--- src/rtl/mult_div.sv ---
// Iterative MIPS multiply/divide unit: shift-add multiply and restoring divide,
// one bit per cycle, with internal HI/LO registers and direct MTHI/MTLO writes.
module mult_div #(
    parameter int WIDTH = 32
) (
    input  logic             clk,
    input  logic             rst,
    input  logic [WIDTH-1:0] in_a_md,
    input  logic [WIDTH-1:0] in_b_md,
    input  logic [1:0]       op_md,
    input  logic             start_md,
    input  logic             wr_hi_md,
    input  logic             wr_lo_md,
    output logic             busy_md,
    output logic             done_md,
    output logic [WIDTH-1:0] out_hi_md,
    output logic [WIDTH-1:0] out_lo_md
);

    localparam int CW = (WIDTH > 1) ? $clog2(WIDTH) : 1;

    localparam logic [1:0] IDLE = 2'd0;
    localparam logic [1:0] CALC = 2'd1;
    localparam logic [1:0] FIX  = 2'd2;

    logic [1:0]       state;
    logic [CW-1:0]    cnt;
    logic             is_div;
    logic             neg_a, neg_b;
    logic [WIDTH-1:0] a_raw, mag_a, mag_b;
    logic [WIDTH-1:0] acc_hi, acc_lo;
    logic [WIDTH-1:0] hi_q, lo_q;
    logic             done_q;

    logic             sgn_a_in, sgn_b_in;
    logic [WIDTH-1:0] mag_a_in, mag_b_in;
    logic [WIDTH:0]   mul_sum;
    logic [WIDTH:0]   div_shift;
    logic             div_ge;
    logic [WIDTH-1:0] div_diff;
    logic [WIDTH-1:0] step_hi, step_lo;
    logic [2*WIDTH-1:0] prod, prod_neg;
    logic [WIDTH-1:0] fix_hi, fix_lo;

    assign busy_md   = (state != IDLE);
    assign done_md   = done_q;
    assign out_hi_md = hi_q;
    assign out_lo_md = lo_q;

    // op_md[0] set means unsigned, so no sign is extracted.
    always_comb begin
        sgn_a_in = ~op_md[0] & in_a_md[WIDTH-1];
        sgn_b_in = ~op_md[0] & in_b_md[WIDTH-1];
        mag_a_in = sgn_a_in ? -in_a_md : in_a_md;
        mag_b_in = sgn_b_in ? -in_b_md : in_b_md;
    end

    // One iteration: multiply shifts the 2W accumulator right, divide shifts left.
    always_comb begin
        mul_sum   = {1'b0, acc_hi} + (acc_lo[0] ? {1'b0, mag_a} : {(WIDTH + 1){1'b0}});
        div_shift = {acc_hi, acc_lo[WIDTH-1]};
        div_ge    = div_shift >= {1'b0, mag_b};
        div_diff  = div_shift[WIDTH-1:0] - mag_b;
        if (is_div) begin
            step_hi = div_ge ? div_diff : div_shift[WIDTH-1:0];
            step_lo = {acc_lo[WIDTH-2:0], div_ge};
        end else begin
            step_hi = mul_sum[WIDTH:1];
            step_lo = {mul_sum[0], acc_lo[WIDTH-1:1]};
        end
    end

    always_comb begin
        prod     = {acc_hi, acc_lo};
        prod_neg = -prod;
        if (is_div) begin
            if (mag_b == '0) begin
                fix_lo = '1;
                fix_hi = a_raw;
            end else begin
                fix_lo = (neg_a ^ neg_b) ? -acc_lo : acc_lo;
                fix_hi = neg_a ? -acc_hi : acc_hi;
            end
        end else if (neg_a ^ neg_b) begin
            fix_hi = prod_neg[2*WIDTH-1:WIDTH];
            fix_lo = prod_neg[WIDTH-1:0];
        end else begin
            fix_hi = acc_hi;
            fix_lo = acc_lo;
        end
    end

    always_ff @(posedge clk or posedge rst) begin
        if (rst) begin
            state  <= IDLE;
            cnt    <= '0;
            is_div <= 1'b0;
            neg_a  <= 1'b0;
            neg_b  <= 1'b0;
            a_raw  <= '0;
            mag_a  <= '0;
            mag_b  <= '0;
            acc_hi <= '0;
            acc_lo <= '0;
            hi_q   <= '0;
            lo_q   <= '0;
            done_q <= 1'b0;
        end else begin
            done_q <= (state == FIX);
            case (state)
                IDLE: begin
                    if (start_md) begin
                        state  <= CALC;
                        cnt    <= '0;
                        is_div <= op_md[1];
                        neg_a  <= sgn_a_in;
                        neg_b  <= sgn_b_in;
                        a_raw  <= in_a_md;
                        mag_a  <= mag_a_in;
                        mag_b  <= mag_b_in;
                        acc_hi <= '0;
                        acc_lo <= op_md[1] ? mag_a_in : mag_b_in;
                    end else begin
                        if (wr_hi_md) hi_q <= in_a_md;
                        if (wr_lo_md) lo_q <= in_a_md;
                    end
                end
                CALC: begin
                    acc_hi <= step_hi;
                    acc_lo <= step_lo;
                    if (cnt == CW'(WIDTH - 1)) begin
                        state <= FIX;
                        cnt   <= '0;
                    end else begin
                        cnt <= cnt + 1'b1;
                    end
                end
                FIX: begin
                    state <= IDLE;
                    hi_q  <= fix_hi;
                    lo_q  <= fix_lo;
                end
                default: state <= IDLE;
            endcase
        end
    end

endmodule

--- config.mk ---
export PLATFORM = ihp-sg13g2
export DESIGN_NAME = mult_div
export DESIGN_NICKNAME = d
export VERILOG_FILES = /design/src/rtl/mult_div.sv
export SDC_FILE = /design/constraint.sdc
export NUM_CORES = 1
export LEC_CHECK = 0
export BUFFER_PORTS_ARGS = -buffer_cell sg13g2_buf_2
export CORE_ASPECT_RATIO = 1.25
export CORE_MARGIN = 35
export CORE_UTILIZATION = 45
export CTS_CLUSTER_SIZE = 7
export DETAILED_ROUTE_END_ITERATION = 10
export HOLD_SLACK_MARGIN = 0.06
export PLACE_DENSITY = 0.75
export SLEW_MARGIN = 10
export SYNTH_ARGS = -nofsm -noshare
export SYNTH_HDL_FRONTEND = slang
export SYNTH_SLANG_ARGS = --single-unit
--- constraint.sdc ---
create_clock -name clk -period 6 [get_ports clk]
set_clock_uncertainty 0.05 [all_clocks]
set_input_delay 1.5 -clock clk [delete_from_list [all_inputs] [get_ports clk]]
set_output_delay 1.5 -clock clk [all_outputs]
set_load 0.02 [all_outputs]
==> metrics.txt, run 1 <==
Fillers=4480; Critical Path RT=6100 ps; Synth Cell Area=35100 sq um; Bufs on Longest Clock Path=3; actual slew at the worst max-slew pin=764 ps; IO Port Bufs=136; Synth Instances=2672; delay-heaviest family, CP=simple AND/OR/NAND/NOR gates; Peak VDD IR=0.00836 V; Final setup viols=0; FP Rows=81; largest net degree at the start of global routing=9; antenna violations before repair=1; Vias=20200; # DRC=0; quantity of gates resized following cts=0; core area=76400 sq um; number of global-route vias before repair=18800; gr usage total=0.0965; Yosys reg bits=234; H-tree Lvls=3; Slowest Stage Delay on Critical Path=300 ps; Worst-Skew Late Latency=270 ps; Well-Tap Cells=0; Die H=382 um; Max Freq=252 MHz; most frequent cells in the layout=329 x o21ai_1, 306 x nand2_1, 273 x buf_1; Detail Route Antenna Nets=0; hold buffer count at cts=0; critical path's slowest cell=nor4_2; Finished Layout Cells=2777; P_leak=2620 nW; most common cell after layout, fill and taps aside=o21ai_1; routed len/inst=33.8 um; Final Hold Fails=0; crit-path cells=buf_2 > nor4_2 > nand4_1 > nor4_2 > and3_1 > nand4_1 > nor4_2 > nand3_1 > nor2_1 > nor2_1 > xnor2_1 > mux2_1 > o21ai_1 > mux2_1; syn_nets=2743; CP most frequent cell=nor4_2; Tmin final=3970 ps; outcome=finished, final reports clean; worst hold slack=229 ps; Overflow after GRT=0; first-pass GRT wire length=139000 um; area of the multi-input gates=20100 sq um; sequential cell area fraction in the yosys report=0.327; # placed instances=2727; Final Cycle Share=0.662; Finished Cell Area=37700 sq um; RSZ-0062 raised after global routing=false; Pwr Density=267 nW/um^2; max_cap viols=0; Unique masters post-synth=35; # diodes=0; vias per cell=7.27; Sink Count=234; path category of the worst min-delay check=register to register; Clock transition at path regs=20 ps; Buf/Inv on CP=1; CP Class=input port to register; synthesis-to-finish area growth=7.52%; gpl congestion=0.564; die width=320 um; Initial Util=0.459; max-slew violation count=0; CP Capture Type=register; pins over their fanout limit=0; Reg area=11500 sq um; Mean Syn Cell Area=13.1 sq um; # IOs=137; clk root buf=buf_16; Nets=2843; Synth warnings=1; placed wire-length estimate=77000 um; crit start category=input port; First-pass DRT Iterations=5; Post-CTS Repair Setup Buffers=0; die area=122000 sq um; number of buffers created by CTS=43; WP data arrival=4070 ps; WL final=93900 um; CP max FO=8; Cell Area, Placed=35500 sq um; 1st-iter DRT viols=1936; Slew HR=0.695; setup TNS=0 ps; proportion of layout cells with a drive suffix above 1=0.0735; CTS tree=built; final core occ=0.493
==> synth_stat cells (all sizes together) <==
cell | number | area [sq um]
a21o | 63 | 800
a21oi | 197 | 1790
a221oi | 88 | 1280
a22oi | 63 | 683
and2 | 37 | 336
and3 | 14 | 178
and4 | 4 | 58.1
buf | 356 | 2830
dfrbpq | 234 | 11500
inv | 120 | 657
mux2 | 61 | 1110
nand2 | 307 | 2230
nand2b | 47 | 426
nand3 | 68 | 617
nand3b | 12 | 152
nand4 | 28 | 305
nor2 | 188 | 1370
nor2b | 36 | 327
nor3 | 71 | 659
nor4 | 49 | 642
o21ai | 329 | 2980
or2 | 28 | 254
or3 | 14 | 178
or4 | 11 | 160
xnor2 | 185 | 2690
xor2 | 62 | 900
==> final timing paths <==
check	startpoint	to	slack, ps	cells after the start
setup reg to reg	acc_lo[1]	out_hi_md[9]	2350	14
hold / removal	out_lo_md[3]	out_lo_md[3]	230	2
max in group asynchronous	rst	out_hi_md[13]	2920	8
hold reg to reg	out_lo_md[3]	out_lo_md[3]	230	2
setup / recovery	in_a_md[0]	acc_lo[29]	2030	14
min in group asynchronous	rst	acc_lo[12]	1550	2
==> per-stage QoR <==
step	power [mW]	setup slack, ps
2_1_floorplan	7.12	284
3_3_place_gp	8.09	1920
3_5_place_dp	8.25	1860
4_1_cts	10.0	2140
5_1_grt	10.7	1860
6_report	10.1	2030
==> worst reg2reg max path, stage delays in order (launching register included) <==
cell	delay (ps)
dfrbpq_1	240
nor4_2	200
nand4_1	280
nor4_2	280
nand4_1	350
or4_1	340
nor4_2	170
nand3b_1	300
nor3_2	160
nor2b_1	390
buf_1	280
nand2_1	110
mux2_1	140
nand2_1	60
nand4_1	140
==> where the power goes <==
| part | total [mW] | switching [mW] | internal (mW) |
|---|---|---|---|
| Clock | 1.73 | 0.540 | 1.19 |
| Combinational | 4.59 | 2.74 | 1.85 |
| Sequential | 3.76 | 0.597 | 3.16 |
| Total | 10.1 | 3.88 | 6.20 |
==> layer usage <==
layer,GRT usage,up-vias,wire [um]
Metal5,0,-,199
Metal1,-,9471,-
Metal4,0.00783,25,9000
Metal3,0.160,1243,43900
Metal2,0.225,9450,40800
==> sequential cells by signal (all words and copies together), names as in the netlist <==
name and cells:
state 2, acc_lo 32, a_raw 32, mag_a 31, is_div 1, cnt 5
neg_a 1, out_lo_md 32, mag_b 32, out_hi_md 32, neg_b 1, acc_hi 32
done_md 1
==> logic make-up (layout without fill, tap and decap cells) <==
group                     after synthesis  in the layout  share of synthesized area
xor gates and xnor gates              247            247                      0.102
and+or+nand+nor                       914            914                      0.225
muxes                                  61             61                     0.0316
buffers and inverters                 476            581                     0.0994
DFF                                   234            234                      0.327
AOI/OAI and AO/OA                     740            740                      0.215
==> cell type report <==
| cell class | instances | share of cell area |
|---|---|---|
| Multi-Input combinational cell | 1962 | 0.534 |
| Timing Repair Buffer | 411 | 0.0858 |
| Sequential cell | 234 | 0.304 |
| Clock inverter | 1 | 0.000289 |
| Clock buffer | 49 | 0.0589 |
| Inverter | 120 | 0.0174 |
No activity file was read; power rests on OpenSTA's default activity.
==> run 2: changes to the inputs <==
PLACE_DENSITY = 0.73   (was 0.75)
clock period = 3.95 ns   (was 6 ns; I/O delays follow)
==> run 2 against run 1 <==
Effect of this change:
- cell count increased by 0.54%
- combinational power increased by 54%
- utilization increased by 0.21 points
- non-clock buffer count increased by 15
- first-iteration DRC count decreased by 12%
- critical endpoint is now out_hi_md[9]
==> metrics.txt, run 2 (synthesized netlist as in run 1, its figures left out) <==
Critical Path RT=4030 ps (was 6100 ps); final setup margin=414 ps (was 2030 ps); worst hold path startpoint=a_raw[24] (was out_lo_md[3]); outcome=finished, final reports clean (unchanged); quantity of gates resized following cts=0 (unchanged); Max Freq=283 MHz; Pwr Density=407 nW/um^2 (was 267 nW/um^2); Nets=2858 (was 2843); WL final=94800 um (was 93900 um); most common cell after layout, fill and taps aside=o21ai_1 (unchanged); P_leak=2620 nW (about the same); crit-path cells=nor4_2 > nand4_1 > nor4_2 > nand4_1 > or4_1 > nor4_2 > nand3b_1 > nor3_2 > nor2b_1 > buf_8 > nand2_1 > mux2_1 > nand2_1 > nand4_1 (was buf_2 > nor4_2 > nand4_1 > nor4_2 > and3_1 > nand4_1 > nor4_2 > nand3_1 > nor2_1 > nor2_1 > xnor2_1 > mux2_1 > o21ai_1 > mux2_1); # IOs=137 (unchanged); WP data arrival=3620 ps (was 4070 ps); Finished Layout Cells=2792 (was 2777); Clock transition at path regs=20 ps (about the same); Metal4 routed WL=7960 um (was 9000 um); cell internal pwr=9.48 mW (was 6.20 mW); number of global-route vias before repair=18900 (was 18800); largest net degree at the start of global routing=9 (unchanged); Routed Metal3 length=44400 um (was 43900 um); crit start category=register (was input port); Detail Route Antenna Nets=0 (unchanged); Final Hold Fails=0 (unchanged); delay-heaviest family, CP=simple AND/OR/NAND/NOR gates (unchanged); gpl congestion=0.544 (was 0.564); Peak VDD IR=0.00838 V (was 0.00836 V); Final setup viols=0 (unchanged); max-slew violation count=0 (unchanged); placed wire-length estimate=78100 um (was 77000 um); Slew HR=0.579 (was 0.695); reg2reg end=out_hi_md[9] (unchanged); final core occ=0.495 (was 0.493); core area=76400 sq um (unchanged); Clock Power Share=0.172 (about the same); H-tree Lvls=3 (unchanged); first-pass GRT wire length=140000 um (was 139000 um); CP max FO=8 (unchanged); Post-CTS Repair Setup Buffers=0 (unchanged); Final Cycle Share=0.895; CTS tree=built (unchanged); gr usage total=0.0973 (was 0.0965); # placed instances=2742 (was 2727); number of buffers created by CTS=43 (unchanged); sequential share of power=0.370 (was 0.373); Tmin final=3540 ps; highest routing layer actually used=Metal5 (unchanged); die area=122000 sq um (unchanged); total power=15.4 mW (was 10.1 mW); Worst-Skew Late Latency=280 ps (was 270 ps); path category of the worst min-delay check=register to register (unchanged); First-pass DRT Iterations=5 (unchanged); Bufs on Longest Clock Path=3 (unchanged); dpl ws=303 ps (was 1860 ps); Switching Share=0.385 (was 0.384); clk root buf=buf_16 (unchanged); # diodes=0 (unchanged); Slowest Stage Delay on Critical Path=500 ps (was 300 ps); worst hold slack=233 ps (was 229 ps); proportion of layout cells with a drive suffix above 1=0.0759 (was 0.0735); Finished Cell Area=37900 sq um (was 37700 sq um); switching power total=5.94 mW (was 3.88 mW); max_cap viols=0 (unchanged); CP Class=register to register (was input port to register); RSZ-0062 raised after global routing=false (unchanged); reg2reg setup slack=410 ps (was 2350 ps); vias per cell=7.20 (was 7.27); Cell Area, Placed=35600 sq um (was 35500 sq um); Buf/Inv on CP=1 (unchanged); RR Startpoint=acc_lo[0] (was acc_lo[1]); CP Capture Type=register (unchanged); Overflow after GRT=0 (unchanged); IO Port Bufs=136 (unchanged); die width=320 um (unchanged); pins over their fanout limit=0 (unchanged); Vias=20100 (was 20200); Well-Tap Cells=0 (unchanged); FP Rows=81 (unchanged); critical path's slowest cell=nor2b_1 (was nor4_2); hold path depth=2 (unchanged); Worst Reg2Reg Path Length in Cells=14 (unchanged); Die H=382 um (unchanged); 1st-iter DRT viols=1703 (was 1936); most frequent cells in the layout=329 x o21ai_1, 306 x nand2_1, 281 x buf_1 (was 329 x o21ai_1, 306 x nand2_1, 273 x buf_1); actual slew at the worst max-slew pin=1060 ps (was 764 ps); setup TNS=0 ps (unchanged); hold buffer count at cts=0 (unchanged); synthesis-to-finish area growth=7.97% (was 7.52%); # DRC=0 (unchanged); Gate power share=0.458 (was 0.456); Initial Util=0.459 (unchanged); routed len/inst=33.9 um (was 33.8 um); hold path endpoint=a_raw[24] (was out_lo_md[3]); wire length on Metal2=42300 um (was 40800 um); Sink Count=234 (unchanged); antenna violations before repair=0 (was 1)
run 2: cell count changes in the layout (fill, tap and decap cells not counted):
| cell | previous run | this run |
|---|---|---|
| inv_1 | 118 | 117 |
| buf_8 | 0 | 2 |
| buf_2 | 138 | 142 |
| buf_1 | 273 | 281 |
| inv_2 | 2 | 3 |
| buf_4 | 0 | 1 |
run 2: area by class of cell:
type,count,area [sq um]
clock buffer,49,2220
sequential,234,11500
fill,4454,38600
multi-input combinational,1962,20100
timing repair buffer,426,3390
clock inverter,1,10.9
inverter,120,659
run 2: worst max path at each step:
stage | from | endpoint | slack (ps) | depth (start not counted)
after floorplan | rst | a_raw[0] | 700 | 1
after global placement | in_b_md[0] | acc_lo[29] | 410 | 14
after detailed placement | in_b_md[0] | acc_lo[29] | 300 | 14
after CTS | acc_lo[0] | out_hi_md[9] | 550 | 14
after global routing | acc_lo[0] | acc_hi[29] | 300 | 16
final | acc_lo[0] | out_hi_md[9] | 410 | 14
run 2: power by group through the flow:
| stage | combinational, mW | sequential [mW] | clock (mW) |
|---|---|---|---|
| after floorplan | 5.58 | 5.20 | 0 |
| after global placement | 6.69 | 5.69 | 0 |
| after detailed placement | 6.90 | 5.72 | 0 |
| after CTS | 6.95 | 5.70 | 2.64 |
| after global routing | 7.74 | 5.82 | 2.73 |
| final | 7.06 | 5.70 | 2.66 |
run 2: worst reg2reg max path, stage delays in order, from the launching register on:
cell	delay (ps)
dfrbpq_1	260
nor4_2	210
nand4_1	330
nor4_2	270
nand4_1	360
or4_1	340
nor4_2	150
nand3b_1	220
nor3_2	140
nor2b_1	500
buf_8	210
nand2_1	70
mux2_1	140
nand2_1	40
nand4_1	90
run 2: routing by layer:
metal	track usage	vias up
Metal5	0	-
Metal4	0.00698	18
Metal3	0.162	1137
Metal2	0.227	9424
Metal1	-	9523
==> run 3: changes to the inputs <==
CORE_UTILIZATION = 60   (was 45)
PLACE_DENSITY = 0.9   (was 0.73)
==> run 3 against run 2 <==
Effect of this change:
- utilization rose by 16 points
- sequential power is 0.7% higher
- die area shrank 20%
- power fell by 0.55%
- register-to-register slack gained 50 ps
- first-iteration DRC count is 39% higher
- maximum frequency rose by 1.5%
- design area shrank 0.79%
- combinational power is 1% higher
- highest routed layer unchanged
- wire length increased by 2.3%
- via count rose by 6.4%
- sequential share of layout area grew 0.24 points
- critical endpoint is now out_hi_md[2]
==> metrics.txt, run 3 (synthesized netlist as in run 1, its figures left out) <==
outcome=finished, final reports clean (unchanged); dpl ws=391 ps (was 303 ps); gr usage total=0.127 (was 0.0973); Post-CTS Repair Setup Buffers=0 (unchanged); RSZ-0062 raised after global routing=false (unchanged); first-pass GRT wire length=144000 um (was 140000 um); RR Startpoint=acc_lo[1] (was acc_lo[0]); Worst Reg2Reg Path Length in Cells=14 (unchanged); number of global-route vias before repair=19100 (was 18900); actual slew at the worst max-slew pin=641 ps (was 1060 ps); Max Freq=287 MHz (was 283 MHz); die area=97400 sq um (was 122000 sq um); # IOs=137 (unchanged); clk root buf=buf_8 (was buf_16); reg2reg setup slack=470 ps (was 410 ps); gpl congestion=0.576 (was 0.544); total power=15.3 mW (was 15.4 mW); Tmin final=3480 ps (was 3540 ps); vias per cell=7.68 (was 7.20); synthesis-to-finish area growth=7.12% (was 7.97%); CP max FO=8 (unchanged); number of buffers created by CTS=43 (unchanged); core area=57200 sq um (was 76400 sq um); Final Cycle Share=0.882 (was 0.895); reg2reg end=out_hi_md[2] (was out_hi_md[9]); most frequent cells in the layout=329 x o21ai_1, 306 x nand2_1, 279 x buf_1 (was 329 x o21ai_1, 306 x nand2_1, 281 x buf_1); # DRC=0 (unchanged); P_leak=1490 nW (was 2620 nW); Die H=340 um (was 382 um); Detail Route Antenna Nets=0 (unchanged); Worst-Skew Late Latency=320 ps (was 280 ps); pins over their fanout limit=0 (unchanged); 1st-iter DRT viols=2372 (was 1703); Critical Path RT=4090 ps (was 4030 ps); Initial Util=0.614 (was 0.459); worst hold slack=239 ps (was 233 ps); First-pass DRT Iterations=7 (was 5); IO Port Bufs=136 (unchanged); FP Rows=70 (was 81); hold buffer count at cts=0 (unchanged); CP most frequent cell=nor4_2; critical path's slowest cell=nor2b_1 (unchanged); placed wire-length estimate=75800 um (was 78100 um); CP Capture Type=register (unchanged); Pwr Density=408 nW/um^2 (was 407 nW/um^2); setup TNS=0 ps (unchanged); Cell Area, Placed=35500 sq um (was 35600 sq um); CP Class=register to register (unchanged); quantity of gates resized following cts=0 (unchanged); path category of the worst min-delay check=register to register (unchanged); WP data arrival=3620 ps (about the same); crit-path cells=nor4_2 > nand4_1 > nor4_2 > nand4_1 > or4_1 > nor4_2 > nand3b_1 > nor3_2 > nor2b_1 > buf_1 > buf_1 > a21oi_1 > xnor2_1 > o21ai_1 (was nor4_2 > nand4_1 > nor4_2 > nand4_1 > or4_1 > nor4_2 > nand3b_1 > nor3_2 > nor2b_1 > buf_8 > nand2_1 > mux2_1 > nand2_1 > nand4_1); Slew HR=0.744 (was 0.579); Nets=2850 (was 2858); Finished Cell Area=37600 sq um (was 37900 sq um); proportion of layout cells with a drive suffix above 1=0.0740 (was 0.0759); H-tree Lvls=3 (unchanged); Slowest Stage Delay on Critical Path=350 ps (was 500 ps); routed len/inst=34.8 um (was 33.9 um); Vias=21400 (was 20100); Peak VDD IR=0.00943 V (was 0.00838 V); Sink Count=234 (unchanged); WL final=96900 um (was 94800 um); CP startpoint=acc_lo[1] (was acc_lo[0]); Final Hold Fails=0 (unchanged); Final setup viols=0 (unchanged); final core occ=0.657 (was 0.495); max_cap viols=0 (unchanged); most common cell after layout, fill and taps aside=o21ai_1 (unchanged); CP Capture Point=out_hi_md[2] (was out_hi_md[9]); largest net degree at the start of global routing=9 (unchanged); Bufs on Longest Clock Path=3 (unchanged); Well-Tap Cells=0 (unchanged); # diodes=0 (unchanged); max-slew violation count=0 (unchanged); Finished Layout Cells=2784 (was 2792); die width=286 um (was 320 um); CTS tree=built (unchanged); final setup margin=467 ps (was 414 ps); Clock transition at path regs=30 ps (was 20 ps); # placed instances=2734 (was 2742); crit start category=register (unchanged); Overflow after GRT=0 (unchanged); antenna violations before repair=0 (unchanged)
-- run 3: critical path: cells and delay by family (launching register included) --
| family | cells | cell delay, ps |
|---|---|---|
| buffers and inverters | 2 | 470 |
| AOI/OAI and AO/OA | 2 | 170 |
| and+or+nand+nor | 9 | 2290 |
| DFF | 1 | 240 |
| xor gates and xnor gates | 1 | 120 |
-- run 3: layer usage --
layer	vias to the layer above	track usage	routed length, um
Metal1	9491	-	-
Metal2	9828	0.310	41600
Metal3	2005	0.180	39100
Metal4	55	0.0318	15900
Metal5	-	0	273
-- run 3: worst min path at each step --
stage	slack, ps	start	endpoint	depth (start not counted)
after detailed placement	230	a_raw[7]	a_raw[7]	2
final	240	a_raw[7]	a_raw[7]	2
after global placement	220	a_raw[19]	a_raw[19]	2
after CTS	240	a_raw[7]	a_raw[7]	2
after floorplan	210	a_raw[23]	a_raw[23]	2
after global routing	250	a_raw[7]	a_raw[7]	2
-- run 3: area by class of cell --
type / instances / area, sq um
Timing Repair Buffer: 418 / 3290
Clock inverter: 1 / 10.9
Clock buffer: 49 / 2030
Fill cell: 2650 / 19600
Inverter: 120 / 659
Multi-Input combinational cell: 1962 / 20100
Sequential cell: 234 / 11500
-- run 3: power by group --
| part | internal (mW) | switching, mW | total (mW) |
|---|---|---|---|
| Combinational | 2.83 | 4.32 | 7.15 |
| Clock | 1.63 | 0.809 | 2.44 |
| Sequential | 4.80 | 0.938 | 5.74 |
| Total | 9.27 | 6.07 | 15.3 |
